<file path="src/rtl/cpu_run_ctrl.sv">
// cpu_run_ctrl: run/step/breakpoint controller driving the core run enable.
// Define RUN_CTRL_CNT_EN to build the retired-instruction counter.
module cpu_run_ctrl #(
  parameter int DEBOUNCE_CYCLES = 16,
  parameter int NUM_BP = 2,
  parameter int CNT_W = 32
) (
  input  logic                  clk,
  input  logic                  rst_n,
  input  logic                  run_sw,
  input  logic                  step_btn,
  input  logic [1:0]            mode,
  input  logic [31:0]           pc,
  input  logic [32*NUM_BP-1:0]  bp_addr,
  input  logic [NUM_BP-1:0]     bp_en,
  output logic                  run,
  output logic                  halted,
  output logic                  bp_hit,
  output logic [2:0]            bp_idx,
  output logic [CNT_W-1:0]      instr_cnt,
  output logic [31:0]           disp_data
);

  localparam int DW = $clog2(DEBOUNCE_CYCLES + 1);
  localparam logic [1:0] M_FREE  = 2'b00;
  localparam logic [1:0] M_STEP  = 2'b01;
  localparam logic [1:0] M_BREAK = 2'b10;
  localparam logic [1:0] M_HOLD  = 2'b11;

  typedef enum logic [1:0] {
    S_HALT,
    S_RUN,
    S_STEP
  } state_t;

  state_t          state, state_nx;
  logic [1:0]      run_sync, step_sync;
  logic [1:0]      mode_s1, mode_s2;
  logic [DW-1:0]   run_db, step_db;
  logic            run_acc, step_acc, step_prev;
  logic            step_pulse, hold, leave;
  logic            match, hit_now, skip;
  logic [2:0]      match_idx;

  always_ff @(posedge clk) begin
    if (!rst_n) begin
      run_sync  <= '0;
      step_sync <= '0;
      mode_s1   <= '0;
      mode_s2   <= '0;
    end else begin
      run_sync  <= {run_sync[0], run_sw};
      step_sync <= {step_sync[0], step_btn};
      mode_s1   <= mode;
      mode_s2   <= mode_s1;
    end
  end

  // Accepted level flips only after DEBOUNCE_CYCLES consecutive disagreements.
  always_ff @(posedge clk) begin
    if (!rst_n) begin
      run_db    <= '0;
      step_db   <= '0;
      run_acc   <= 1'b0;
      step_acc  <= 1'b0;
      step_prev <= 1'b0;
    end else begin
      step_prev <= step_acc;
      if (run_sync[1] == run_acc) begin
        run_db <= '0;
      end else if (run_db == DW'(DEBOUNCE_CYCLES - 1)) begin
        run_acc <= run_sync[1];
        run_db  <= '0;
      end else begin
        run_db <= run_db + DW'(1);
      end
      if (step_sync[1] == step_acc) begin
        step_db <= '0;
      end else if (step_db == DW'(DEBOUNCE_CYCLES - 1)) begin
        step_acc <= step_sync[1];
        step_db  <= '0;
      end else begin
        step_db <= step_db + DW'(1);
      end
    end
  end

  assign step_pulse = step_acc & ~step_prev;
  assign hold       = (mode_s2 == M_HOLD);

  // Descending scan so the lowest matching index wins.
  always_comb begin
    match     = 1'b0;
    match_idx = 3'd0;
    for (int i = NUM_BP - 1; i >= 0; i--) begin
      if (bp_en[i] && (pc == bp_addr[32*i +: 32])) begin
        match     = 1'b1;
        match_idx = 3'(i);
      end
    end
  end

  assign hit_now = (mode_s2 == M_BREAK) && !skip && match;

  always_ff @(posedge clk) begin
    if (!rst_n) state <= S_HALT;
    else        state <= state_nx;
  end

  always_comb begin
    state_nx = state;
    unique case (state)
      S_HALT: begin
        if (!hold) begin
          if (run_acc && (mode_s2 == M_FREE || mode_s2 == M_BREAK))
            state_nx = S_RUN;
          else if (step_pulse && (mode_s2 == M_STEP || mode_s2 == M_BREAK))
            state_nx = S_STEP;
        end
      end
      S_RUN: begin
        if (hold || !run_acc || mode_s2 == M_STEP || hit_now)
          state_nx = S_HALT;
      end
      S_STEP:  state_nx = S_HALT;
      default: state_nx = S_HALT;
    endcase
  end

  always_comb begin
    run    = ((state == S_RUN) && !hit_now) || (state == S_STEP);
    halted = (state == S_HALT);
    leave  = (state == S_HALT) && (state_nx != S_HALT);
  end

  always_ff @(posedge clk) begin
    if (!rst_n) begin
      bp_hit <= 1'b0;
      bp_idx <= 3'd0;
      skip   <= 1'b0;
    end else begin
      if ((state == S_RUN) && hit_now) begin
        bp_hit <= 1'b1;
        bp_idx <= match_idx;
      end else if (leave) begin
        bp_hit <= 1'b0;
      end
      if (leave)    skip <= 1'b1;
      else if (run) skip <= 1'b0;
    end
  end

`ifdef RUN_CTRL_CNT_EN
  always_ff @(posedge clk) begin
    if (!rst_n)   instr_cnt <= '0;
    else if (run) instr_cnt <= instr_cnt + CNT_W'(1);
  end
`else
  assign instr_cnt = '0;
`endif

  assign disp_data = halted ? pc : 32'(instr_cnt);

endmodule

</file>
<file path="config.mk">
export PLATFORM = asap7
export DESIGN_NAME = cpu_run_ctrl
export DESIGN_NICKNAME = d
export VERILOG_FILES = /design/src/rtl/cpu_run_ctrl.sv
export SDC_FILE = /design/constraint.sdc
export NUM_CORES = 1
export LEC_CHECK = 0
export ABC_AREA = 0
export BUFFER_PORTS_ARGS = -buffer_cell BUFx2_ASAP7_75t_R
export CORE_ASPECT_RATIO = 1.25
export CORE_UTILIZATION = 41
export CORNER = TC
export DETAILED_ROUTE_END_ITERATION = 10
export GPL_TIMING_DRIVEN = 1
export PLACE_DENSITY = 0.83
export SLEW_MARGIN = 20
export SYNTH_ARGS = -nofsm -noshare
export SYNTH_HDL_FRONTEND = slang
export SYNTH_SLANG_ARGS = --single-unit
</file>
<file path="constraint.sdc">
# times in ps, capacitances in fF
create_clock -name clk -period 380 [get_ports clk]
set_input_delay 19 -clock clk [delete_from_list [all_inputs] [get_ports clk]]
set_output_delay 19 -clock clk [all_outputs]
set_load 1 [all_outputs]
</file>
==> out/results.tsv, run 1 <==
stage	metric	value	unit
run_status	outcome	complete, no violations	
clocking	clock-sinks	26	
power_and_ir_drop	vdd_ir_drop_max	0.001761	V
drt	dr.pass1.iters	4	
critical_path	r2r_setup_slack	131	ps
power_and_ir_drop	p_per_area	4230	mW/mm^2
sta	clock_skew	6.390	ps
place	place_inst	507	
drt	route.detailed.drc	0	
critical_path	reg2reg_depth	5	
critical_path	crit_end	run	
yosys	synthTopCellsByArea	DFFHQNx1 22%, AND3x1 12%, BUFx2 9.4%, XNOR2x2 8.5%, INVx1 6.3%	
grt	grt_busiest_layer	M3	
floorplanning	fp.dieH	12.19	um
drt	avgRoutedWirePerCell	2.002	um
critical_path	crit_path_max_fanout	4	
yosys	synth_top_flop_cell	DFFHQNx1	
cells_and_area	area_growth	34.20	%
grt	grt_use_m3	0.1951	
sta	hold_viol	0	
grt	use_m2	0.1905	
floorplanning	ios	174	
grt	grt_use_m4	0.03589	
cells_and_area	final_area	45.71	um^2
sta	setup_viol	0	
floorplanning	die_x	10.15	um
sta	rsz0062_at_grt	false	
grt	grt_max_degree	34	
drt	drt.antenna.violating_nets	0	
cells_and_area	diodes	0	
power_and_ir_drop	power.leakage	35.54	nW
cells_and_area	drive_gt1_frac	0.4821	
yosys	synth.distinct_cells	32	
grt	grt_pass1_wl	1.503	mm
sta	drv_slew	0	
clocking	clkSlewWorstSetupHoldPaths	47	ps
critical_path	start_kind	flop	
sta	max_slew_margin	0.7170	
run	drv_cap	0	
yosys	synthArstFlopShare	0	
floorplanning	core_area	80.92	um^2
clocking	cts_tree	done	
yosys	synth_cells	303	
grt	grt_overflow_total	0	
floorplanning	dieArea	123.8	um^2
place	post_dp_cell_area	44.76	um^2
yosys	synth.largest_area_cell	DFFHQNx1	
grt	grt_pass1_vias	3148	
critical_path	arrival	303	ps
drt	vias_per_cell	6.298	
sta	worst_pin_slew	90.56	ps
yosys	ys_ff_latch	26	
critical_path	critPathRequiredTime	361	ps
clocking	clockBufferDepth	2	
yosys	seq_area_frac_synth	0.2226	
drt	drt_iter0_markers	50	
min_path	hp-start	run_sw	
cells_and_area	stdcell_count	520	
critical_path	end_kind	output pin	
floorplanning	initial_utilization	0.4209	
sta	period_needed	322.4	ps
critical_path	regToRegEndpoint	bp_idx[0]	
clocking	cts_setup_buffers	0	
yosys	synth.avg_cell_area	0.1124	um^2
place	portBuffers	139	
yosys	yosysTopAreaCellShare	0.2226	
cells_and_area	fin_nets	551	
critical_path	crit_type	reg2out	
grt	grt_usage	0.09540	
sta	period_share	0.8483	
critical_path	r2r_start	state[1]	
power_and_ir_drop	total_power	0.1933	mW
critical_path	startpoint	mode_s2[0]	
clocking	numCtsBuffers	3	
sta	fmax	3102	MHz
place	routabilityCongestion	0.6349	
floorplanning	rows	37	
place	dpl.hpwl	886.8	um
clocking	clockRootBuffer	BUFx2	
sta	tns	0	ps
clocking	clock_latency	51	ps
drt	drt_wl_total	1.041	mm
min_path	hp-class	in2reg	
drt	vias	3275	
yosys	synth.cell_area	34.06	um^2
clocking	cts-htree-levels	1	
yosys	ys_warn_count	1	
## worst min path at each step
| stage | to | slack (ps) | cells after the start |
|---|---|---|---|
| after floorplan | mode_s1[0] | 25 | 1 |
| after global placement | run_sync[0] | 42 | 2 |
| after detailed placement | mode_s1[1] | 42 | 2 |
| after CTS | run_sync[0] | 11 | 4 |
| after global routing | step_sync[0] | 10 | 4 |
| final | run_sync[0] | 12 | 4 |
## layout by cell type (no fill, tap or decap), types with 2 or more instances in the layout
cell type	Yosys	routed
OR3x1	5	5
OR4x1	8	8
XNOR2x2	18	18
XOR2x2	12	12
TIELOx1	1	34
AO21x1	2	2
NOR2x1	7	7
INVx1	49	49
BUFx3	0	2
OAI22x1	9	9
AOI21x1	2	2
AND2x2	13	13
AO22x1	11	11
OA21x2	2	2
OA222x2	2	2
OA211x2	2	2
BUFx2	44	151
AND4x1	8	8
DFFHQNx1	26	26
OR4x2	3	3
OR2x2	2	2
NAND2x1	7	7
OAI21x1	5	5
AND5x1	2	2
AOI22x1	7	7
AND3x1	46	46
OA22x2	4	4
## Yosys cell counts (7+ instances only)
cell,count
NAND2x1,7
AND4x1,8
AND3x1,46
NOR2x1,7
XNOR2x2,18
OAI22x1,9
DFFHQNx1,26
BUFx2,44
INVx1,49
OR4x1,8
AO22x1,11
AOI22x1,7
AND2x2,13
XOR2x2,12
## what timing repair did
| action | in CTS | in global routing |
|---|---|---|
| hold buffers | 9 | 0 |
| gates resized for setup | 0 | 0 |
| hold endpoints to repair | 5 | 0 |
## kinds of logic after synthesis
kind of cell / synth area share
AOI/OAI and AO/OA: 0.1939
xor gates and xnor gates: 0.1464
buffers and inverters: 0.1571
DFF: 0.2226
other: 0.001284
and+or+nand+nor: 0.2787
## routing by layer
metal  up-vias  routed length [um]  share of wire
M4          88                 174           0.17
M7           -                   0              0
M5           2                  79          0.076
M6           0                   0              0
M1        1258                   -              -
M2        1620                 304           0.29
M3         307                 482           0.46
## flip-flops by register name, summed over array words and instances (netlist names), 2 cells and up
register	count
state	2
step_db	5
step_sync	2
run_sync	2
mode_s1	2
mode_s2	2
run_db	5
## metrics by stage
stage	util	setup slack [ps]	hold WS [ps]
2_1_floorplan	-	141.2	25.05
3_3_place_gp	0.5532	93.76	41.59
3_5_place_dp	0.5532	89.44	41.76
4_1_cts	0.5649	57.48	10.80
5_1_grt	0.5649	50.00	9.604
6_report	0.5649	57.63	12.19
## report_power, final
group | switching [mW] | leakage [nW] | internal [mW]
clock network | 0.0249 | 0.281 | 0.00938
logic | 0.0332 | 29.5 | 0.0436
registers | 0.000955 | 5.75 | 0.0812
## cell type report
type,instances,area [um^2]
clock buffer,3,0.2187
multi-input combinational,183,21.08
tie,34,1.487
tap,74,2.158
inverter,49,2.143
timing repair buffer,150,10.96
sequential,26,7.582
fill,446,35.21
clock inverter,1,0.07290
## worst max-delay path, stage by stage (launching register included)
cell	delay, ps
DFFHQNx1	69
INVx1	16
OR4x2	48
OR3x1	29
OA33x2	47
AND2x2	25
BUFx2	19
Note: power is estimated with default switching activity, not from simulation.
==> run 2, diff against run 1 <==
==> constraint.sdc (replaced) <==
# times in ps, capacitances in fF
create_clock -name clk -period 310 [get_ports clk]
set_input_delay 15.5 -clock clk [delete_from_list [all_inputs] [get_ports clk]]
set_output_delay 15.5 -clock clk [all_outputs]
set_load 1 [all_outputs]
==> out/results.tsv, run 2 (synthesized netlist as in run 1, its figures left out) <==
stage	metric	value	unit	change
clocking	clockBufferDepth	2		unchanged
place	routabilityCongestion	0.6402		was 0.6349
sta	setup_ws	11.63	ps	was 57.63 ps
sta	clock_skew	4.084	ps	was 6.390 ps
clocking	clock_latency	49	ps	was 51 ps
cells_and_area	fin_nets	556		was 551
grt	grt_usage	0.09674		was 0.09540
cells_and_area	layout_commonest_cell	BUFx2		unchanged
place	portBuffers	139		unchanged
drt	avgRoutedWirePerCell	1.962	um	was 2.002 um
clocking	cts-htree-levels	1		unchanged
sta	fmax	3351	MHz	
sta	worst_pin_slew	81.86	ps	was 90.56 ps
clocking	clockRootBuffer	BUFx2		unchanged
grt	grt_pass1_vias	3271		was 3,148
cells_and_area	largestRegisters	run_db (5), step_db (5)		unchanged
sta	drv_slew	0		unchanged
critical_path	crit_path_max_fanout	2		was 4
drt	dr.pass1.iters	4		unchanged
drt	dr_wl_m3	476	um	was 482 um
critical_path	critPathRequiredTime	295	ps	was 361 ps
clocking	clock-sinks	26		unchanged
cells_and_area	fill_cells	466		was 446
critical_path	crit_type	reg2out		unchanged
critical_path	end_kind	output pin		unchanged
place	dpl.hpwl	885.4	um	was 886.8 um
clocking	cts_tree	done		unchanged
grt	grt_max_degree	32		was 34
run	drv_cap	0		unchanged
floorplanning	die_x	10.15	um	unchanged
power_and_ir_drop	vdd_ir_drop_max	0.001826	V	was 0.001761 V
power_and_ir_drop	intPower	0.1634	mW	was 0.1342 mW
power_and_ir_drop	p_sw	0.06858	mW	was 0.05912 mW
sta	tns	0	ps	unchanged
critical_path	slowest_delay	62	ps	was 69 ps
critical_path	slowest_stage	DFFHQNx1		unchanged
sta	rsz0062_at_grt	false		unchanged
power_and_ir_drop	seq_power_share	0.434		was 0.425
power_and_ir_drop	power_frac_clock	0.159		was 0.177
floorplanning	rows	37		unchanged
cells_and_area	diodes	0		unchanged
floorplanning	core_area	80.92	um^2	unchanged
power_and_ir_drop	power_frac_comb	0.407		was 0.398
clocking	clkSlewWorstSetupHoldPaths	39	ps	was 47 ps
cells_and_area	drive_gt1_frac	0.4867		was 0.4821
drt	drt_iter0_markers	71		was 50
floorplanning	fp.dieH	12.19	um	unchanged
run_status	outcome	complete, no violations		unchanged
drt	vias	3285		was 3,275
floorplanning	initial_utilization	0.4209		unchanged
clocking	ctsResizeCount	0		unchanged
floorplanning	dieArea	123.8	um^2	unchanged
cells_and_area	final_cell_mix	151 x BUFx2, 49 x INVx1, 46 x AND3x1		unchanged
sta	setup_viol	0		unchanged
sta	period_share	0.9625		
drt	wl_m2	309	um	was 304 um
power_and_ir_drop	power.leakage	36.45	nW	was 35.54 nW
cells_and_area	area_growth	35.27	%	was 34.20%
floorplanning	ios	174		unchanged
place	post_dp_cell_area	44.76	um^2	unchanged
critical_path	arrival	283	ps	was 303 ps
drt	drt.antenna.violating_nets	0		unchanged
min_path	hp-class	in2reg		unchanged
drt	route.m4.wl	158	um	was 174 um
drt	vias_per_cell	6.269		was 6.298
grt	grt_overflow_total	0		unchanged
power_and_ir_drop	switching_share	0.2956		was 0.3058
clocking	numCtsBuffers	3		unchanged
drt	drt_wl_total	1.028	mm	was 1.041 mm
critical_path	crit_chain	INVx1 -> OR4x2 -> OR3x1 -> OA33x2 -> AND2x2 -> BUFx2		unchanged
drt	route.detailed.drc	0		unchanged
sta	hold_viol	0		unchanged
sta	max_slew_margin	0.7442		was 0.7170
grt	grt_pass1_wl	1.527	mm	was 1.503 mm
critical_path	start_kind	flop		unchanged
sta	period_needed	298.4	ps	
cells_and_area	final_area	46.07	um^2	was 45.71 um^2
place	dp_slack	29.93	ps	was 89.44 ps
power_and_ir_drop	p_per_area	5036	mW/mm^2	was 4230 mW/mm^2
run 2: critical path: cells and delay by family, from the launching register on:
kind | cells | cell delay [ps]
AND/OR/NAND/NOR | 3 | 98
AO/OA/AOI/OAI | 1 | 41
flip-flops | 1 | 62
buffers and inverters | 2 | 33
run 2: cell type report:
type,instances,area (um^2),area share
Multi-Input combinational cell,183,21.08,0.4576
Sequential cell,26,7.582,0.1646
Tie cell,34,1.487,0.03228
Timing Repair Buffer,155,11.40,0.2475
Clock buffer,3,0.2187,0.004747
Tap cell,74,2.158,0.04684
Inverter,49,2.143,0.04652
run 2: metal layers:
| metal | track usage | share of wire |
|---|---|---|
| M7 | 0 | 0 |
| M6 | 0 | 0 |
| M5 | 0.04600 | 0.081 |
| M4 | 0.03455 | 0.15 |
| M3 | 0.1966 | 0.46 |
| M2 | 0.1955 | 0.30 |
run 2: power groups by stage:
stage                     clock (mW)  sequential [mW]  combinational (mW)
after floorplan                    0            0.105              0.0560
after global placement             0            0.105              0.0902
after detailed placement           0            0.105              0.0909
after CTS                     0.0379            0.101              0.0933
after global routing          0.0398            0.101              0.0982
final                         0.0369            0.101              0.0944
run 2: metrics by stage:
| step | instances | hold slack [ps] | power, mW | utilization |
|---|---|---|---|---|
| after global placement | 507 | 38.03 | 0.1954 | 0.5532 |
| after CTS | 523 | 10.36 | 0.2319 | 0.5683 |
| after floorplan | 336 | 21.55 | 0.1612 | - |
| after detailed placement | 507 | 38.16 | 0.1962 | 0.5532 |
| final | 524 | 11.76 | 0.2320 | 0.5694 |
| after global routing | 524 | 9.236 | 0.2387 | 0.5694 |
run 2: repair_timing:
| item | CTS | global route |
|---|---|---|
| pin swaps | 1 | 0 |
| hold endpoints to repair | 7 | 0 |
| hold buffers | 9 | 0 |
| endpoints found under the setup margin | 1 | 1 |
| setup buffers | 4 | 1 |
run 2: final timing paths:
check,from,endpoint,slack [ps],cells after the start
setup / recovery,skip,run,12,6
hold / removal,mode[1],mode_s1[1],12,4
setup reg to reg,state[0],bp_hit,67,8
hold reg to reg,run_sync[0],run_sync[1],46,1
==> run 3, diff against run 2 <==
==> constraint.sdc (replaced) <==
# times in ps, capacitances in fF
create_clock -name clk -period 330 [get_ports clk]
set_input_delay 16.5 -clock clk [delete_from_list [all_inputs] [get_ports clk]]
set_output_delay 16.5 -clock clk [all_outputs]
set_load 1 [all_outputs]
==> out/results.tsv, run 3 (synthesized netlist as in run 1, its figures left out) <==
stage	metric	value	unit	change
sta	rsz0062_at_grt	false		unchanged
cells_and_area	drive_gt1_frac	0.4797		was 0.4867
critical_path	startpoint	mode_s2[0]		was skip
clocking	clkSlewWorstSetupHoldPaths	40	ps	was 39 ps
power_and_ir_drop	power_frac_clock	0.161		was 0.159
floorplanning	dieArea	123.8	um^2	unchanged
critical_path	arrival	300	ps	was 283 ps
place	post_dp_cell_area	44.76	um^2	unchanged
run	drv_cap	0		unchanged
clocking	numCtsBuffers	3		unchanged
run_status	outcome	complete, no violations		unchanged
grt	grt_pass1_wl	1.476	mm	was 1.527 mm
drt	vias	3236		was 3,285
cells_and_area	final_area	45.56	um^2	was 46.07 um^2
floorplanning	die_x	10.15	um	unchanged
sta	max_slew_margin	0.7524		was 0.7442
critical_path	critPathRequiredTime	314	ps	was 295 ps
sta	tns	0	ps	unchanged
critical_path	crit_chain	INVx1 -> OR4x2 -> OR3x1 -> OA33x2 -> AND2x2 -> BUFx2		unchanged
min_path	hp-start	rst_n		was mode[1]
sta	hold_viol	0		unchanged
grt	grt_overflow_total	0		unchanged
floorplanning	fp.dieH	12.19	um	unchanged
power_and_ir_drop	seq_power_share	0.435		was 0.434
critical_path	crit_type	reg2out		unchanged
clocking	clockRootBuffer	BUFx2		unchanged
drt	drt_iter0_markers	77		was 71
sta	fmax	3159	MHz	
drt	route.detailed.drc	0		unchanged
sta	clock_skew	4.106	ps	was 4.084 ps
drt	vias_per_cell	6.247		was 6.269
clocking	clock-sinks	26		unchanged
cells_and_area	layout_commonest_cell	BUFx2		unchanged
grt	grt_max_degree	33		was 32
drt	dr.pass1.iters	4		unchanged
sta	period_share	0.9594		
power_and_ir_drop	p_per_area	4780	mW/mm^2	was 5036 mW/mm^2
critical_path	start_kind	flop		unchanged
critical_path	crit_path_max_fanout	4		was 2
sta	worst_pin_slew	79.22	ps	was 81.86 ps
power_and_ir_drop	vdd_ir_drop_max	0.001735	V	was 0.001826 V
power_and_ir_drop	switching_share	0.2966		was 0.2956
drt	avgRoutedWirePerCell	1.950	um	was 1.962 um
power_and_ir_drop	power_frac_comb	0.404		was 0.407
critical_path	slowest_stage	DFFHQNx1		unchanged
floorplanning	core_area	80.92	um^2	unchanged
sta	drv_slew	0		unchanged
place	routabilityCongestion	0.6340		was 0.6402
critical_path	r2r_start	mode_s2[0]		was state[0]
critical_path	end_kind	output pin		unchanged
grt	grt_pass1_vias	3152		was 3,271
power_and_ir_drop	power.leakage	35.40	nW	was 36.45 nW
drt	drt.antenna.violating_nets	0		unchanged
cells_and_area	stdcell_count	518		was 524
floorplanning	ios	174		unchanged
clocking	clockBufferDepth	2		unchanged
cells_and_area	area_growth	33.78	%	was 35.27%
cells_and_area	diodes	0		unchanged
power_and_ir_drop	intPower	0.1532	mW	was 0.1634 mW
floorplanning	initial_utilization	0.4209		unchanged
clocking	cts_setup_buffers	0		was 4
grt	grt_usage	0.09306		was 0.09674
cells_and_area	largestRegisters	run_db (5), step_db (5)		unchanged
floorplanning	rows	37		unchanged
place	portBuffers	139		unchanged
cells_and_area	final_cell_mix	150 x BUFx2, 49 x INVx1, 46 x AND3x1		was 151 x BUFx2, 49 x INVx1, 46 x AND3x1
drt	drt_wl_total	1.010	mm	was 1.028 mm
clocking	cts_tree	done		unchanged
power_and_ir_drop	p_sw	0.06459	mW	was 0.06858 mW
place	dpl.hpwl	878.5	um	was 885.4 um
sta	period_needed	316.6	ps	
cells_and_area	fill_cells	443		was 466
clocking	clock_latency	49	ps	about the same
clocking	cts-htree-levels	1		unchanged
sta	holdWs	1.098	ps	was 11.76 ps
sta	setup_viol	0		unchanged
cells_and_area	fin_nets	550		was 556
place	place_inst	507		unchanged
min_path	hp-class	in2reg		unchanged
critical_path	slowest_delay	68	ps	was 62 ps
## run 3: stage by stage
step / total power [mW] / setup WS (ps) / utilization
detailed placement: 0.1842 / 46.94 / 0.5532
floorplan: 0.1515 / 96.19 / -
finish: 0.2178 / 13.41 / 0.5631
global route: 0.2236 / 6.265 / 0.5631
CTS: 0.2172 / 13.46 / 0.5631
global placement: 0.1836 / 48.92 / 0.5532
## run 3: worst paths after layout
kind                            slack, ps           to  cells past startpoint
worst max-delay path                   13          run                      6
worst min-delay path                    1   step_db[1]                      2
worst max register to register         94       bp_hit                      5
worst min register to register         48  run_sync[1]                      1
## run 3: critical path, delay by kind of cell, from the launching register on
kind,cells,cell delay (ps)
compound gates,1,47
flops,1,68
buf+inv,2,34
simple gates,3,101
## run 3: per-layer routing
metal  wire length, um  track usage  vias to the layer above  part of all wire
M3                 447       0.1865                      326              0.44
M2                 305       0.1898                     1559              0.30
M1                   -            -                     1256                 -
M4                 175      0.03321                       95              0.17
M6                   0            0                        0                 0
M5                  81      0.04600                        0             0.080
M7                   0            0                        -                 0
## run 3: final cells by class
| cell class | count | area (um^2) | area share |
|---|---|---|---|
| multi-input cells | 183 | 21.08 | 0.4627 |
| repair buffers | 149 | 10.89 | 0.2390 |
| flip-flops and latches | 26 | 7.582 | 0.1664 |
| well taps | 74 | 2.158 | 0.04736 |
| inverters | 49 | 2.143 | 0.04704 |
| tie cells | 34 | 1.487 | 0.03264 |
| clock buffers | 3 | 0.2187 | 0.004800 |
## run 3: power groups by stage
stage,Clock [mW],Sequential [mW],Combinational (mW)
2_1_floorplan,0,0.0988,0.0527
4_1_cts,0.0353,0.0947,0.0872
5_1_grt,0.0375,0.0947,0.0913
3_3_place_gp,0,0.0988,0.0848
6_report,0.0351,0.0946,0.0880
3_5_place_dp,0,0.0989,0.0853
## run 3: what timing repair did
action | CTS | global route
gates resized for setup | 0 | 0
hold buffers | 8 | 0
setup endpoints to repair | 0 | 0
hold endpoints to repair | 4 | 0
